$ cat src/rtl/i2s_pkg.sv
// i2s_pkg: shared framing constants and parameter checks for i2s_tx_param.
// I2S_TX_LJ_EN selects left-justified framing (no one-bit delay).
package i2s_pkg;
`ifdef I2S_TX_LJ_EN
  localparam int LOAD_BIT = 0;
`else
  localparam int LOAD_BIT = 1;
`endif
  function automatic int frame_bits(input int slot_bits);
    return 2 * slot_bits;
  endfunction
  function automatic bit params_ok(input int sample_w, input int slot_bits, input int mclk_div, input int sclk_div);
    return sample_w >= 1 && sample_w <= slot_bits && mclk_div >= 2 && mclk_div % 2 == 0 &&
           sclk_div >= 2 && sclk_div % 2 == 0;
  endfunction
endpackage

$ cat src/rtl/i2s_clk_gen.sv
// i2s_clk_gen: MCLK and SCLK dividers plus the frame bit counter.
module i2s_clk_gen #(
  parameter int MCLK_DIV  = 8,
  parameter int SCLK_DIV  = 32,
  parameter int SLOT_BITS = 32
) (
  input  logic                           clk,
  input  logic                           reset,
  output logic                           mclk_o,
  output logic                           sclk_o,
  output logic                           lrclk_o,
  output logic                           shift_evt_o,
  output logic [$clog2(2*SLOT_BITS)-1:0] bit_cnt_o
);
  localparam int MW = $clog2(MCLK_DIV);
  localparam int SW = $clog2(SCLK_DIV);
  localparam int BW = $clog2(2*SLOT_BITS);
  logic [MW-1:0] mcnt_q, mcnt_d;
  logic [SW-1:0] div_q, div_d;
  logic [BW-1:0] bit_q, bit_d;
  logic mclk_q, sclk_q;
  assign shift_evt_o = div_q == SW'(SCLK_DIV-1);
  always_comb begin
    mcnt_d = (mcnt_q == MW'(MCLK_DIV-1)) ? '0 : mcnt_q + 1'b1;
    div_d  = shift_evt_o ? '0 : div_q + 1'b1;
    bit_d  = !shift_evt_o ? bit_q : (bit_q == BW'(2*SLOT_BITS-1)) ? '0 : bit_q + 1'b1;
  end
  // Clocks are registered from the next count so they align with the counters.
  always_ff @(posedge clk) begin
    if (reset) begin
      mcnt_q <= '0;
      div_q  <= '0;
      bit_q  <= '0;
      mclk_q <= 1'b0;
      sclk_q <= 1'b0;
    end else begin
      mcnt_q <= mcnt_d;
      div_q  <= div_d;
      bit_q  <= bit_d;
      mclk_q <= mcnt_d >= MW'(MCLK_DIV/2);
      sclk_q <= div_d >= SW'(SCLK_DIV/2);
    end
  end
  assign mclk_o    = mclk_q;
  assign sclk_o    = sclk_q;
  assign lrclk_o   = bit_q >= BW'(SLOT_BITS);
  assign bit_cnt_o = bit_q;
endmodule

$ cat src/rtl/i2s_tx_param.sv
// i2s_tx_param: parametrised I2S transmitter with one-entry sample holding register.
// Define I2S_TX_LJ_EN for left-justified framing instead of standard I2S.
module i2s_tx_param
  import i2s_pkg::*;
#(
  parameter int SAMPLE_W  = 16,
  parameter int SLOT_BITS = 32,
  parameter int MCLK_DIV  = 8,
  parameter int SCLK_DIV  = 32
) (
  input  logic                clk,
  input  logic                reset,
  input  logic [SAMPLE_W-1:0] sample_l,
  input  logic [SAMPLE_W-1:0] sample_r,
  input  logic                sample_valid,
  output logic                sample_ready,
  output logic                MCLK,
  output logic                SCLK,
  output logic                LRCLK,
  output logic                SDIN,
  output logic                frame_tick,
  output logic                underrun
);
  localparam int FRAME_BITS = frame_bits(SLOT_BITS);
  localparam int BW = $clog2(FRAME_BITS);
  localparam int PAD = SLOT_BITS - SAMPLE_W;
  localparam logic [BW-1:0] PRE_LOAD = BW'((LOAD_BIT + FRAME_BITS - 1) % FRAME_BITS);
  if (!params_ok(SAMPLE_W, SLOT_BITS, MCLK_DIV, SCLK_DIV)) begin : g_bad_params
    $error("i2s_tx_param: illegal parameter combination");
  end
  logic shift_evt, load, accept;
  logic [BW-1:0] bit_cnt;
  logic full_q, full_d, sdin_q, sdin_d;
  logic [SAMPLE_W-1:0] hold_l_q, hold_l_d, hold_r_q, hold_r_d;
  logic [FRAME_BITS-1:0] frame_q, frame_d, ld_frame;
  i2s_clk_gen #(
    .MCLK_DIV (MCLK_DIV),
    .SCLK_DIV (SCLK_DIV),
    .SLOT_BITS(SLOT_BITS)
  ) u_clk_gen (
    .clk        (clk),
    .reset      (reset),
    .mclk_o     (MCLK),
    .sclk_o     (SCLK),
    .lrclk_o    (LRCLK),
    .shift_evt_o(shift_evt),
    .bit_cnt_o  (bit_cnt)
  );
  assign accept = sample_valid && !full_q;
  assign load   = shift_evt && bit_cnt == PRE_LOAD;
  // The load shift emits the new frame's MSB directly; the frame register keeps the rest.
  always_comb begin
    ld_frame = full_q ? {SLOT_BITS'(hold_l_q) << PAD, SLOT_BITS'(hold_r_q) << PAD} : '0;
    frame_d  = load ? ld_frame << 1 : shift_evt ? frame_q << 1 : frame_q;
    sdin_d   = load ? ld_frame[FRAME_BITS-1] : shift_evt ? frame_q[FRAME_BITS-1] : sdin_q;
    full_d   = accept || (full_q && !load);
    hold_l_d = accept ? sample_l : hold_l_q;
    hold_r_d = accept ? sample_r : hold_r_q;
  end
  always_ff @(posedge clk) begin
    if (reset) begin
      full_q   <= 1'b0;
      sdin_q   <= 1'b0;
      hold_l_q <= '0;
      hold_r_q <= '0;
      frame_q  <= '0;
    end else begin
      full_q   <= full_d;
      sdin_q   <= sdin_d;
      hold_l_q <= hold_l_d;
      hold_r_q <= hold_r_d;
      frame_q  <= frame_d;
    end
  end
  assign sample_ready = !full_q;
  assign SDIN         = sdin_q;
  assign frame_tick   = load;
  assign underrun     = load && !full_q;
endmodule

$ cat config.mk
export PLATFORM = ihp-sg13g2
export DESIGN_NAME = i2s_tx_param
export DESIGN_NICKNAME = d
export VERILOG_FILES = /design/src/rtl/i2s_pkg.sv /design/src/rtl/i2s_clk_gen.sv /design/src/rtl/i2s_tx_param.sv
export SDC_FILE = /design/constraint.sdc
export NUM_CORES = 1
export LEC_CHECK = 0
export BUFFER_PORTS_ARGS = -buffer_cell sg13g2_buf_2
export CORE_MARGIN = 20
export CORE_UTILIZATION = 60
export DETAILED_ROUTE_END_ITERATION = 8
export PLACE_DENSITY_LB_ADDON = 0.08
export SYNTH_ARGS = -nofsm -noshare
export SYNTH_HDL_FRONTEND = slang
export SYNTH_SLANG_ARGS = --single-unit
$ cat constraint.sdc
create_clock -name clk -period 2.79 [get_ports clk]
set_clock_uncertainty 0.05 [all_clocks]
set_input_delay 0.279 -clock clk [delete_from_list [all_inputs] [get_ports clk]]
set_output_delay 0.279 -clock clk [all_outputs]
set_load 0.01 [all_outputs]
* Word level (Yosys, flattened, before mapping)
Cells that the tools add are included.
** Operators by class
- $add $sub $neg :: 3
- Magnitude comparators :: 3
- Equality and inequality tests :: 3
- Multiplexer cells :: 8
- Reductions and logical operators :: 9
** Operator list (count)
- 2-to-1 mux 64 bit :: 3
- adder 6 x 1 -> 6 bit, second input constant :: 1
- == test 6 bit, second input constant :: 1
- greater-or-equal comparator 6 bit, second input constant :: 1
- logical NOT 6 bit :: 1
- 2-to-1 mux 6 bit :: 1
- adder 5 x 1 -> 5 bit, second input constant :: 1
- == test 5 bit, second input constant :: 1
- greater-or-equal comparator 5 bit, second input constant :: 1
- 2-to-1 mux 5 bit :: 1
- logical AND 1 bit :: 4
- adder 3 x 1 -> 3 bit, second input constant :: 1
- == test 3 bit, second input constant :: 1
- greater-or-equal comparator 3 bit, second input constant :: 1
- 2-to-1 mux 3 bit :: 1
- logical NOT 1 bit :: 2
- 2-to-1 mux 1 bit :: 2
- nonzero test 2 bit :: 1
- logical OR 1 bit :: 1
** Word-level totals
- Flip-flop bits (word level) :: 113
- Output and inout bits :: 7

* Logic depth before layout (Yosys ltp)
- Depth after elaboration :: 5
- Depth in mapped cells :: 8
- Mapped depth without buffers :: 4

* By module
A second synthesis with hierarchy kept.
** Unflattened totals
- Cell total of the unflattened synthesis :: 467
- Area total of the unflattened synthesis :: 8242.8 µm²
** By module, submodules not included
- i2s_tx_param :: instances 1, cells an instance 403, area an instance 7059.8 µm²
- i2s_clk_gen :: instances 1, cells an instance 64, area an instance 1183.0 µm²

* Worst setup path after synthesis
Ideal clock, no wire load.
- Path kind :: register -> output
- Start :: register u_clk_gen.bit_q[5], in the netlist u_clk_gen.bit_cnt_o[5]
- End :: output port underrun
- Arrival time :: 0.979 ns
- Slack :: 1.482 ns
- Cell stages (with the launch flop) :: 7
- Path through :: dfrbpq_1 -> or4_1 -> or3_1 -> buf_1 -> buf_4 -> buf_2 -> nor3_1
** Between the ends
- Longest elaborated chain between the ends :: 3
** RTL lines
- start: declaration :: line i2s_clk_gen.sv:20 : logic [BW-1:0] bit_q, bit_d;
- start signal: assignment :: line i2s_clk_gen.sv:39 : bit_q <= bit_d;
- logical NOT 6 bit :: line i2s_tx_param.sv:50 : assign load = shift_evt && bit_cnt == PRE_LOAD;
- logical AND 1 bit :: line i2s_tx_param.sv:50
- logical AND 1 bit :: line i2s_tx_param.sv:78 : assign underrun = load && !full_q;
- end: declaration :: line i2s_tx_param.sv:22 : output logic underrun
Every way passes these cells.

* Worst setup path in the final report
- Start :: register u_clk_gen.div_q[0]
- End :: register frame_q[26]
** Between the ends
- Longest elaborated chain between the ends :: 3
- Elaborated cells on any way between the ends :: 4
** RTL lines
- start: declaration :: line i2s_clk_gen.sv:19 : logic [SW-1:0] div_q, div_d;
- start signal: assignment :: line i2s_clk_gen.sv:38 : div_q <= div_d;
- == test 5 bit (*) :: line i2s_clk_gen.sv:22 : assign shift_evt_o = div_q == SW'(SCLK_DIV-1);
- logical AND 1 bit :: line i2s_tx_param.sv:50
- 2-to-1 mux 64 bit / nonzero test 2 bit (equally long branches)
- end signal: assignment :: line i2s_tx_param.sv:72 : frame_q <= frame_d;
- end: declaration :: line i2s_tx_param.sv:35 : logic [FRAME_BITS-1:0] frame_q, frame_d, ld_frame;
Mark *: on every way between the ends. The rest lies on a longest branch, timed or not.
A chain may end at the register's enable or synchronous reset.

==> results by group <==
Route
  – Initial drt markers: 206
  – Detailed Routing Iterations Pass 1: 4
  – Via density: 5.65
  – Antenna Violating Nets Remaining: 0
  – DR WL/cell: 20.5 µm
  – Post-route DRC violation count: 0
  – Wirelength, routed: 12100 µm
  – Vias: 3326

Placement
  – RD Place Congestion: 0.497
  – PortBufs: 41
  – HPWL Detailed: 9170 µm
  – Cells after DPL: 571

Power
  – Gate power share: between 3 and 4%
  – Power per cell area: about 300 nW/µm²
  – Sequential share of power: approximately 69%
  – Internal Power: 2.35 mW
  – Switching part of the total: 14.4%
  – VDD IR-drop max: 2.96 mV
  – Lkg Pwr: 245 nW
  – Switch Pwr: 396 µW
  – Clock power frac: 27.4%

Clock tree
  – Post-CTS Setup Bufs: 0
  – Hold_buf cts: 0
  – Root Buffer: buf_4
  – Worst skew pair latency: approximately 340 ps
  – H-Tree Depth: 4
  – Reg clk slew, reported paths: 30 ps
  – TritonCTS clock tree: done
  – TritonCTS Buffers: 17
  – Post-CTS Resized: 0
  – CTS sink cnt: between 90 and 100
  – CTS max path bufs: 2

Critical path
  – Startpoint Class: flop
  – WP data required: 2950 ps
  – Worst EP arrival: 1800 ps
  – Kind of critical path: flop to flop
  – Setup crit end kind: flop
  – Critical path fanouts, max: 8

Timing
  – Slew Viols, Final: 0
  – Relative slew slack: 86.3%
  – Final hold vios: 0
  – Tmin final: 1640 ps
  – Least-Margin Pin Slew: 343 ps
  – RSZ-0062 raised after global routing: false
  – Fin crit share: between 50% and 60%
  – Setup TNS: 0 ps
  – Max-fanout violation count: 1
  – Final setup violating endpoints: 0
  – Fmax: ~610 MHz

Global route
  – Metal2 Usage GRT: 19.7%
  – Routing usage on Metal4: 0%
  – Number of global-route vias before repair: approximately 3400
  – Gr busiest metal: Metal2
  – Total GRT Usage: 7.36%
  – Maximum number of pins on one net before global-route repair: 17
  – Metal3 Use GR: a little over a tenth
  – Initial antenna violation count: 0
  – First-pass GRT wire length: 19900 µm
  – GRT overflow: 0

Synth
  – Area contributors post-synth: dfrbpq_1 61%, a21oi_1 8.2%, nand2_1 8.2%
  – Top cell type by total area after synthesis: dfrbpq_1
  – Yosys warns: 1
  – Synth Flop Type: dfrbpq_1
  – Count leader, synth: dfrbpq_1
  – Seq/Total Area, Yosys: around three fifths
  – Mapped Area: 7600 µm²
  – Synthesis-stage register bit count: 95
  – Avg Cell Area, Syn: 17.9 µm²
  – Top cell type's share of synthesized area: around 61%
  – Cells after synthesis: around 430
  – Top post-synthesis cells by count: 95 x dfrbpq_1, 86 x nand2_1, 69 x a21oi_1
  – Netlist cell types: 24

Floorplan
  – Starting density of the core: 61.7%
  – # IOs: 42
  – Die width: roughly 150 µm
  – Tapcells inserted: 0
  – Die Y: 153 µm
  – Cell Rows: 29
  – Die area: around 23000 µm²
  – Core box area: about 12000 µm²

Cells and area
  – Ant diodes: 0
  – Non-filler cells in the finished layout: 589
  – Nets: 625
  – Fill count: 560
  – Share of layout cells above drive strength 1: between 10% and 20%
  – Area grow syn2layout: 19.6%

Status
  – Violated checks: max-fanout violations
  – Status: finished with violations

Worst hold path
  – Hold Crit Class: primary input to flop

Flow run
  – Max_cap viols: 0
==> cells in the final DEF, fill, tap and decap left out, drive strengths merged <==
cell and n:
nand4 3, o21ai 22, nor2b 1, dfrbpq 95, nor4 1, or3 1
nand2 86, buf 106, a22oi 19, nor2 28, and2 1, a21oi 69
nor3 13, or4 1, nand3 19, inv 4, xnor2 7, tiehi 95
and4 1, xor2 5, a221oi 12
==> registers in the layout, indices dropped and copies added (netlist names) <==
register,count
u_clk_gen.div_q,4
u_clk_gen.bit_cnt_o,6
frame_q,47
u_clk_gen.mcnt_q,2
u_clk_gen.sclk_o,1
SDIN,1
hold_l_q,16
hold_r_q,16
full_q,1
u_clk_gen.mclk_o,1
==> cell type report <==
class / instances / area (µm²) / share of cell area, %
Clock inverter: 1 / 5.44 / 0.0599
Clock buffer: 17 / 392 / 4.31
Timing Repair Buffer: 89 / 722 / 7.94
Tie cell: 95 / 689 / 7.58
Inverter: 3 / 16.3 / 0.180
Sequential cell: 95 / 4650 / 51.2
Multi-Input combinational cell: 289 / 2610 / 28.7
==> power groups by stage <==
stage	combinational, mW	sequential (mW)	clock, mW
global placement	0.0933	1.91	0
finish	0.0986	1.89	0.751
global route	0.113	1.89	0.807
detailed placement	0.0955	1.91	0
floorplan	0.0603	1.91	0
CTS	0.0961	1.89	0.765
==> critical path, stage by stage, from the launching register on <==
cell and delay (ps):
dfrbpq_1 240, and4_1 220, and2_1 160, buf_1 130, buf_1 160, buf_1 170
buf_1 190, o21ai_1 100, a21oi_1 90
==> layer usage <==
metal   routed length [µm]  vias to the layer above
Metal2                6630                     1486
Metal4                 194                        0
Metal5                   0                        -
Metal1                   -                     1785
Metal3                5280                       55
==> final timing paths <==
check | start | end | slack, ps | depth (start not counted)
setup reg to reg | u_clk_gen.div_q[0]$_SDFF_PP0_ | frame_q[26]$_SDFFE_PP0P_ | 1150 | 8
setup / recovery | u_clk_gen.div_q[0]$_SDFF_PP0_ | frame_q[26]$_SDFFE_PP0P_ | 1150 | 8
hold / removal | reset | hold_r_q[14]$_SDFFE_PP0P_ | 60 | 2
hold reg to reg | u_clk_gen.mcnt_q[0]$_SDFF_PP0_ | u_clk_gen.mcnt_q[0]$_SDFF_PP0_ | 230 | 1
==> per-stage QoR <==
stage               setup slack (ps)  total power [mW]  utilization (%)  cell area, µm²  hold WS, ps
global route                    1020              2.81             73.8            9090         36.2
detailed placement              1180              2.01             70.6            8690          226
finish                          1150              2.74             73.8            9090         55.7
global placement                1280              2.01             70.6            8690          218
CTS                             1150              2.75             73.8            9090         48.2
floorplan                       1480              1.97                -            8280          206
==> logic make-up (layout without fill, tap and decap cells) <==
logic type / after synthesis / in the layout / share of synthesized area [%]
flops: 95 / 95 / 61.2
other cells: 1 / 95 / 0.0955
buf+inv: 40 / 110 / 4.30
simple gates: 155 / 155 / 16.2
xor+xnor: 12 / 12 / 2.29
compound gates: 122 / 122 / 15.9
Note: power is estimated with default switching activity, not from simulation.
